==> src/rtl/timer_pkg.sv <==
// Shared types and helpers for the multi-channel countdown timer.
// State encoding, min:sec limits and wrap/decrement functions.
package timer_pkg;

  typedef enum logic [1:0] {
    ST_IDLE  = 2'd0,
    ST_RUN   = 2'd1,
    ST_PAUSE = 2'd2,
    ST_ALARM = 2'd3
  } state_e;

  localparam logic [7:0] MAX_SEC = 8'd59;
  localparam logic [7:0] MAX_MIN = 8'd59;

  typedef struct packed {
    logic [7:0] min;
    logic [7:0] sec;
  } mmss_t;

  function automatic logic [7:0] inc_wrap(
    input logic [7:0] v,
    input logic [7:0] mx
  );
    return (v >= mx) ? 8'd0 : v + 8'd1;
  endfunction

  function automatic mmss_t dec_time(input mmss_t t);
    mmss_t r;
    r = t;
    if (t.sec == 8'd0) begin
      r.sec = MAX_SEC;
      r.min = t.min - 8'd1;
    end else begin
      r.sec = t.sec - 8'd1;
    end
    return r;
  endfunction

  function automatic logic is_zero(input mmss_t t);
    return (t.min == 8'd0) && (t.sec == 8'd0);
  endfunction

endpackage

==> src/rtl/timer_channel.sv <==
// One countdown channel: FSM, time, preset and alarm counter.
// Ports: clk/reset_p/tick, qualified button pulses, time + state flags.
module timer_channel
  import timer_pkg::*;
#(
  parameter int ALARM_TICKS = 30
) (
  input  logic       clk,
  input  logic       reset_p,
  input  logic       tick,
  input  logic       i_start,
  input  logic       i_inc_sec,
  input  logic       i_inc_min,
  input  logic       i_off,
  output logic [7:0] o_sec,
  output logic [7:0] o_min,
  output logic       o_running,
  output logic       o_alarm
);

  localparam int ACW = (ALARM_TICKS > 1) ? $clog2(ALARM_TICKS) : 1;
  localparam logic [ACW-1:0] ACNT_LAST = ACW'(ALARM_TICKS - 1);

  state_e          r_state, w_state;
  mmss_t           r_time, w_time;
  mmss_t           r_pre, w_pre;
  logic [ACW-1:0]  r_acnt, w_acnt;
  mmss_t           w_dec;
  logic            w_any_btn;

  assign w_dec     = dec_time(r_time);
  assign w_any_btn = i_off | i_start | i_inc_sec | i_inc_min;

  always_ff @(posedge clk or posedge reset_p) begin
    if (reset_p) begin
      r_state <= ST_IDLE;
      r_time  <= '0;
      r_pre   <= '0;
      r_acnt  <= '0;
    end else begin
      r_state <= w_state;
      r_time  <= w_time;
      r_pre   <= w_pre;
      r_acnt  <= w_acnt;
    end
  end

  always_comb begin
    w_state = r_state;
    w_time  = r_time;
    w_pre   = r_pre;
    w_acnt  = r_acnt;
    unique case (r_state)
      ST_IDLE: begin
        if (i_off) begin
          w_time = r_pre;
        end else if (i_start && !is_zero(r_time)) begin
          w_state = ST_RUN;
          w_pre   = r_time;
        end else begin
          if (i_inc_sec)
            w_time.sec = inc_wrap(r_time.sec, MAX_SEC);
          if (i_inc_min)
            w_time.min = inc_wrap(r_time.min, MAX_MIN);
        end
      end
      ST_RUN: begin
        if (i_off) begin
          w_state = ST_IDLE;
          w_time  = r_pre;
        end else if (i_start) begin
          w_state = ST_PAUSE;
        end else if (tick) begin
          w_time = w_dec;
          // expiry: alarm shows 00:00 from the same edge
          if (is_zero(w_dec)) begin
            w_state = ST_ALARM;
            w_acnt  = '0;
          end
        end
      end
      ST_PAUSE: begin
        if (i_off) begin
          w_state = ST_IDLE;
          w_time  = r_pre;
        end else if (i_start) begin
          w_state = ST_RUN;
        end
      end
      ST_ALARM: begin
        if (w_any_btn) begin
          w_state = ST_IDLE;
          w_time  = r_pre;
        end else if (tick) begin
          if (r_acnt == ACNT_LAST) begin
            w_state = ST_IDLE;
            w_time  = r_pre;
          end else begin
            w_acnt = r_acnt + 1'b1;
          end
        end
      end
      default: w_state = ST_IDLE;
    endcase
  end

  assign o_sec     = r_time.sec;
  assign o_min     = r_time.min;
  assign o_running = (r_state == ST_RUN);
  assign o_alarm   = (r_state == ST_ALARM);

endmodule

==> src/rtl/multi_channel_timer.sv <==
// NUM_CH countdown channels sharing one tick prescaler and button set.
// Ports: buttons in, selected channel time + per-channel flags out.
module multi_channel_timer
  import timer_pkg::*;
#(
  parameter int NUM_CH      = 4,
  parameter int CLK_HZ      = 100_000_000,
  parameter int TICK_HZ     = 1,
  parameter int ALARM_TICKS = 30,
  localparam int CH_W       = $clog2(NUM_CH)
) (
  input  logic              clk,
  input  logic              reset_p,
  input  logic              enable,
  input  logic              btn_sel,
  input  logic              btn_start,
  input  logic              inc_sec,
  input  logic              inc_min,
  input  logic              alarm_off,
  output logic [CH_W-1:0]   sel_ch,
  output logic [7:0]        sec,
  output logic [7:0]        min,
  output logic [NUM_CH-1:0] running,
  output logic [NUM_CH-1:0] alarm,
  output logic              alarm_any
);

  localparam int PS_MAX = CLK_HZ / TICK_HZ - 1;
  localparam int PS_W   = (PS_MAX > 0) ? $clog2(PS_MAX + 1) : 1;
  localparam logic [PS_W-1:0] PS_LAST = PS_W'(PS_MAX);
  localparam logic [CH_W-1:0] CH_LAST = CH_W'(NUM_CH - 1);

  logic [PS_W-1:0] r_ps;
  logic            w_tick;
  logic [CH_W-1:0] r_sel;
  logic [7:0]      w_sec [NUM_CH];
  logic [7:0]      w_min [NUM_CH];

  assign w_tick = (r_ps == PS_LAST);

  always_ff @(posedge clk or posedge reset_p) begin
    if (reset_p)
      r_ps <= '0;
    else if (w_tick)
      r_ps <= '0;
    else
      r_ps <= r_ps + 1'b1;
  end

  always_ff @(posedge clk or posedge reset_p) begin
    if (reset_p)
      r_sel <= '0;
    else if (enable && btn_sel)
      r_sel <= (r_sel == CH_LAST) ? '0 : r_sel + 1'b1;
  end

  for (genvar g = 0; g < NUM_CH; g++) begin : g_ch
    logic w_hit;
    // buttons in the btn_sel cycle still target the old channel
    assign w_hit = enable && (r_sel == CH_W'(g));

    timer_channel #(
      .ALARM_TICKS(ALARM_TICKS)
    ) u_ch (
      .clk       (clk),
      .reset_p   (reset_p),
      .tick      (w_tick),
      .i_start   (w_hit & btn_start),
      .i_inc_sec (w_hit & inc_sec),
      .i_inc_min (w_hit & inc_min),
      .i_off     (w_hit & alarm_off),
      .o_sec     (w_sec[g]),
      .o_min     (w_min[g]),
      .o_running (running[g]),
      .o_alarm   (alarm[g])
    );
  end

  assign sel_ch    = r_sel;
  assign sec       = w_sec[r_sel];
  assign min       = w_min[r_sel];
  assign alarm_any = |alarm;

endmodule

==> config.mk <==
export PLATFORM = asap7
export DESIGN_NAME = multi_channel_timer
export DESIGN_NICKNAME = d
export VERILOG_FILES = /design/src/rtl/timer_pkg.sv /design/src/rtl/timer_channel.sv /design/src/rtl/multi_channel_timer.sv
export SDC_FILE = /design/constraint.sdc
export NUM_CORES = 1
export LEC_CHECK = 0
export BUFFER_PORTS_ARGS = -buffer_cell BUFx2_ASAP7_75t_R
export CORE_MARGIN = 1
export CORE_UTILIZATION = 45
export CORNER = TC
export CTS_CLUSTER_DIAMETER = 10
export DETAILED_ROUTE_END_ITERATION = 10
export GPL_ROUTABILITY_DRIVEN = 0
export PLACE_DENSITY = 0.61
export RECOVER_POWER = 50
export SLEW_MARGIN = 10
export SYNTH_ARGS = -nofsm -noshare
export SYNTH_HDL_FRONTEND = slang
export SYNTH_SLANG_ARGS = --single-unit
==> constraint.sdc <==
# times in ps, capacitances in fF
create_clock -name clk -period 694 [get_ports clk]
set_input_delay 0 -clock clk [delete_from_list [all_inputs] [get_ports clk]]
set_output_delay 0 -clock clk [all_outputs]
set_load 2 [all_outputs]
=== After elaboration in Yosys (flattened, before gate mapping) ===
Index checks and enable logic that the tools add are counted.

* Bits in registers: 185
* Bits in latches: 0
* Memory bits (writable): 0
* Memory bits (read-only): 0
* Input port bits: 8
* Memories: 0

* Add/subtract/negate cells: 22
* Multipliers: 0
* Divide/modulo/power cells: 0
* $lt $le $gt $ge: 9
* Eq/ne operators: 100
* Shifts and indexed selects: 0
* Multiplexer cells: 152
* Bitwise gates (word level): 33
* Reductions and logical operators: 67

{| class="wikitable"
|+ Operator list
! operator !! count
|-
| $mux W16 || 36
|-
| $pmux W16 S4 || 4
|-
| $mux W8 || 28
|-
| $mux W5 || 28
|-
| $logic_not A8 Y1 || 16
|-
| $mux W2 || 45
|-
| $reduce_and A7 Y1 || 12
|-
| $add A8 B1 Y8 const B || 8
|-
| $ge A8 B6 Y1 const B || 8
|-
| $sub A8 B1 Y8 const B || 8
|-
| $ne A2 B2 Y1 const B || 30
|-
| $pmux W5 S2 || 4
|-
| $ne A3 B1 Y1 const B || 13
|-
| $ne A3 B3 Y1 const B || 11
|-
| $bmux W8 S2 || 2
|-
| $pmux W2 S4 || 4
|-
| $reduce_and A8 Y1 || 4
|-
| $ne A4 B2 Y1 const B || 7
|-
| $add A27 B1 Y27 const B || 1
|-
| $eq A27 B27 Y1 const B || 1
|-
| $mux W27 || 1
|-
| $ne A3 B2 Y1 const B || 8
|-
| $add A5 B1 Y5 const B || 4
|-
| $eq A2 B2 Y1 const B || 10
|-
| 16 further kinds || 90
|}

=== Logic depth before layout (Yosys ltp) ===
* Depth in word-level cells: 9
* Mapped depth: 10

=== Cells and area by module ===
Synthesis repeated with hierarchy kept, for this count alone.

* Cells, all modules: 1472
* Area, all modules: 194.701 um2

{| class="wikitable"
|+ By module, submodules not included
! module !! times used !! cells each !! area each (um2) !! sequential area each (um2)
|-
| timer_channel at g_ch[0].u_ch ... || 3 || 294 || 39.905 || 14.784
|-
| timer_channel at g_ch[3].u_ch || 1 || 325 || 41.684 || 14.784
|-
| multi_channel_timer || 1 || 265 || 33.301 || 10.993
|}

=== Worst setup path before layout ===
OpenSTA, ideal clock, no wires.

* Path kind: register -> register
* From: reg r_ps[0]
* To: reg r_ps[23]
* Setup time: 19.9 ps
* Arrival time: 418.7 ps
* Required time: 674.1 ps
* Slack: 255.4 ps
* Stages on the path, launching flop included: 10
* Path through: DFFASRHQNx1 -> OR5x1 -> BUFx3 -> OR5x1 -> OR4x1 -> OR4x1 -> BUFx3 -> OR5x1 -> NAND2x1 -> AND3x2

* Longest elaborated chain between the ends: 2
* Elaborated cells between the ends (all ways): 3

{| class="wikitable"
|+ RTL lines
! element !! RTL line !! RTL
|-
| start: declaration || multi_channel_timer.sv:33 || <nowiki>logic [PS_W-1:0] r_ps;</nowiki>
|-
| start signal: assignment || multi_channel_timer.sv:47 || <nowiki>r_ps <= r_ps + 1'b1;</nowiki>
|-
| $add A27 B1 Y27 or $eq A27 B27 Y1 (tied branches) || multi_channel_timer.sv:47, multi_channel_timer.sv:39 ||
|-
| $mux W27 (*) || multi_channel_timer.sv:44 || <nowiki>else if (w_tick)</nowiki>
|}

Mark *: on every way between the ends. The rest lies on a longest branch, timed or not.
A chain may end at the register's enable or synchronous reset.

=== Worst setup path after layout ===
* From: reg r_sel[1], in the netlist sel_ch[1]
* To: reg g_ch[0].u_ch.r_time (netlist bit g_ch[0].u_ch.o_min[1])

* Longest elaborated chain between the ends: 8
* Elaborated cells between the ends (all ways): 22

{| class="wikitable"
|+ RTL lines
! element !! RTL line !! RTL
|-
| start: declaration || multi_channel_timer.sv:35 || <nowiki>logic [CH_W-1:0] r_sel;</nowiki>
|-
| start signal: assignment || multi_channel_timer.sv:54 || <nowiki>r_sel <= (r_sel == CH_LAST) ? '0 : r_sel + 1'b1;</nowiki>
|-
| $logic_not A2 Y1 (*) || multi_channel_timer.sv:60 || <nowiki>assign w_hit = enable && (r_sel == CH_W'(g));</nowiki>
|-
| $logic_and A1 B1 Y1 (*) || multi_channel_timer.sv:60 ||
|-
| $and A1 B1 Y1 (on tied branches) || multi_channel_timer.sv:71, multi_channel_timer.sv:68 ||
|-
| $or A1 B1 Y1 (3 in series) || timer_channel.sv:32 || <nowiki>assign w_any_btn = i_off | i_start | i_inc_sec | i_inc_min;</nowiki>
|-
| $ne A3 B2 Y1 (no line), or another cell as far along || n/a ||
|-
| $reduce_and A7 Y1 (no line) or $pmux W16 S4 (tied branches) || n/a ||
|-
| end signal: assignment || timer_channel.sv:42 || <nowiki>r_time <= w_time;</nowiki>
|-
| end: declaration || timer_channel.sv:25 || <nowiki>mmss_t r_time, w_time;</nowiki>
|}

Marked as above.

==> metrics.md <==
| Metric | Value |
|---|---|
| Fill cells | 2230 |
| R2r startpoint | sel_ch[1] |
| Main area contributors after synthesis | DFFASRHQNx1, NAND2x1, AO21x1 |
| Top_reg_cell synth | DFFASRHQNx1 |
| Most frequent cell after synthesis | DFFASRHQNx1 |
| First-pass GRT wire length | 6.84 mm |
| CP max-delay cell | AND4x1 |
| Area growth from synthesis to layout | 6.87% |
| Drt drc | 0 |
| Dpl cell area | 197 µm² |
| RSZ-0062 raised after global routing | false |
| # rows | 75 |
| Post-cts resize count | 0 |
| Synth Register Bits | 185 |
| Worst Path Max Fanout | 60 |
| Non-filler cells, final | 1752 |
| Tcrit/Tclk final | 76.9% |
| Cell count after synthesis | 1447 |
| Port bufs | 34 |
| Status | complete, but fails checks |
| Peak VDD IR | 3680 µV |
| DIE WIDTH | 22.6 µm |
| Share of the synthesized area in the top cell type | 36.9% |
| Setup crit end kind | flip-flop |
| Vias in the first global route | 12500 |
| CP required | 763 ps |
| Final Skew | 5.68 ps |
| Die Ht | 22.6 µm |
| Post-Route Setup TNS | 0 ps |
| Placed cells | 1700 |
| I/O pins | 35 |
| Total Wirelength | 4.45 mm |
| Power per Cell Area | 10000 nW/µm² |
| Area of the multi-input gates | 106 µm² |
| Post-route cell area | 203 µm² |
| Total congestion overflow | 0 |
| Number of max-cap violations | 0 |
| Yosys warnings | 1 |
| CP max stage delay | 87 ps |
| Sequential area share after synthesis | 36.9% |
| Top cells by count, synth | DFFASRHQNx1, NAND2x1, AO21x1, INVx1, BUFx2 |
| Dpl hpwl | 3.16 mm |
| Slew Viols, Final | 113 |
| Vias | 14400 |
| Async S/R FF share, synth | 100% |
| CORE AREA | 416 µm² |
| Skew-Pair Late Insertion Delay | 92 ps |
| Rel. slew slack | -41.5% |
| Worst Setup SP | sel_ch[1] |
| Num CTS Buffers | 17 |
| Clock Pin Slew Worst Setup and Hold Paths | 18 ps |
| Leakage power | 143 nW |
| CTS tree | done |
| Die area | 509 µm² |
| Hold buffer count at CTS | 19 |
| Drt first pass iters | 4 |
| Initial drt markers | 430 |
| Layout net count | 1600 |
| Cell Chain, Critical Path | BUFx3, AND4x1, OR3x1, OR2x2, AO32x1, AND3x1, OAI21x1, OAI21x1 |
| Setup Buffers After CTS | 0 |
| Total GRT Usage | 10.7% |
| DR WL M3 | 2.28 mm |
| Largest net degree at the start of global routing | 186 |
| Hold Crit Start | inc_min |
| Vias per cell | 8.20 |
| Register Area | 70.1 µm² |
| M4 wire length | 359 µm |
| Crit path top cell by count | OAI21x1 |
| Ant. Diodes | 0 |
| CP arrival | 603 ps |
| Area leader, netlist | DFFASRHQNx1 |
| F_max | 1870 MHz |
| Share of cells above drive strength 1 | 25.3% |
| Initial Util | 45.7% |
| Failing checks | slew limit |
| Startpoint Class | flip-flop |
| WL per Instance | 2.54 µm |
| H-Tree Depth | 4 |
| Sinks on Clock Net | 185 |
| Worst slew pin tran | 453 ps |
| CTS Buffer Depth | 2 |
| Syn avg cell area | 0.131 µm² |
| Final-report setup violation count | 0 |
| Hold Crit Class | input pin to flip-flop |
| Routed Antenna Nets | 0 |
| M2 WL | 1.72 mm |
| Distinct cells, synth | 37 |
| CTS root buffer | BUFx4 |
| Final Hold Violating Endpoints | 0 |
| Fin crit period | 534 ps |
| Critical path class | flip-flop to flip-flop |
| Synth Cell Area | 190 µm² |
critical path: cells and delay by family (launching register included):
kind | cells | cell delay [ps]
AOI/OAI and AO/OA | 3 | 79
buffers and inverters | 1 | 81
DFF | 1 | 60
and+or+nand+nor | 4 | 280
cell usage in the layout, fill, tap and decap left out, types with 4 or more instances in the layout:
cell and n:
AND2x2 65, AND3x1 74, AND4x1 51, AND5x1 19, AO21x1 121, AO221x1 10, AO22x1 10, AO32x1 24
AOI21x1 60, BUFx10 20, BUFx2 62, DFFASRHQNx1 185, INVx1 116, NAND2x1 131, NAND3x1 4, NOR2x1 46
NOR3x1 4, OA211x2 40, OA21x2 101, OA222x2 8, OAI21x1 43, OAI22x1 20, OR2x2 41, OR3x1 58
OR4x1 23, OR5x1 8, TIEHIx1 185, XNOR2x2 26, XOR2x2 26
per-layer routing:
layer / vias to the layer above / part of all wire (%) / global-route usage (%)
M2: 8351 / 39 / 25.0
M1: 5207 / - / -
M3: 743 / 51 / 21.9
M6: 0 / 0 / 0
M5: 0 / 1.9 / 2.54
M4: 70 / 8.1 / 2.47
M7: - / 0 / 0
cell families (layout without fill, tap and decap cells):
family	Yosys count	after routing	synth area share, %
buffers and inverters	236	207	7.28
and+or+nand+nor	525	525	25.5
xor gates and xnor gates	53	53	4.48
AOI/OAI and AO/OA	447	447	25.9
other	1	185	0.0230
DFF	185	185	36.9
through the flow:
| step | power, mW | setup WS, ps | utilization [%] | hold slack (ps) |
|---|---|---|---|---|
| floorplan | 1.65 | 188 | - | 10.4 |
| global placement | 1.78 | 171 | 47.3 | 34.4 |
| detailed placement | 1.78 | 164 | 47.3 | 35.4 |
| CTS | 2.03 | 161 | 48.8 | 5.80 |
| global route | 2.11 | 141 | 48.9 | 3.61 |
| finish | 2.04 | 160 | 48.9 | 13.3 |
power by group:
| group | total (mW) | leakage [nW] | switching (mW) | internal (mW) |
|---|---|---|---|---|
| Clock | 0.250 | 6.95 | 0.117 | 0.132 |
| Combinational | 1.14 | 105 | 0.583 | 0.552 |
| Sequential | 0.652 | 31.5 | 0.202 | 0.449 |
| Total | 2.04 | 143 | 0.903 | 1.13 |
area by class of cell:
cell class,count,area share [%]
Clock inverter,5,0.208
Tap cell,150,2.15
Timing Repair Buffer,61,2.20
Inverter,117,2.54
Clock buffer,24,2.17
Sequential cell,185,34.5
Multi-Input combinational cell,1025,52.2
Tie cell,185,3.98
final timing paths:
| path | cells after the start | slack [ps] | end |
|---|---|---|---|
| worst min register to register | 1 | 58 | g_ch[0].u_ch.r_pre[15] |
| worst max-delay path | 8 | 160 | g_ch[0].u_ch.o_min[1] |
| min in group asynchronous | 8 | 32 | g_ch[0].u_ch.r_acnt[2] |
| max in group asynchronous | 10 | 219 | g_ch[2].u_ch.r_pre[15] |
| worst max register to register | 8 | 160 | g_ch[0].u_ch.o_min[1] |
| worst min-delay path | 6 | 13 | g_ch[1].u_ch.o_min[7] |
sequential cells by signal, indices dropped and copies added (netlist names):
| register | count |
|---|---|
| g_ch.u_ch.o_min | 32 |
| g_ch.u_ch.o_sec | 32 |
| g_ch.u_ch.r_acnt | 20 |
| g_ch.u_ch.r_pre | 64 |
| g_ch.u_ch.r_state | 8 |
| r_ps | 27 |
| sel_ch | 2 |
Power figures use the tool's default switching activity.
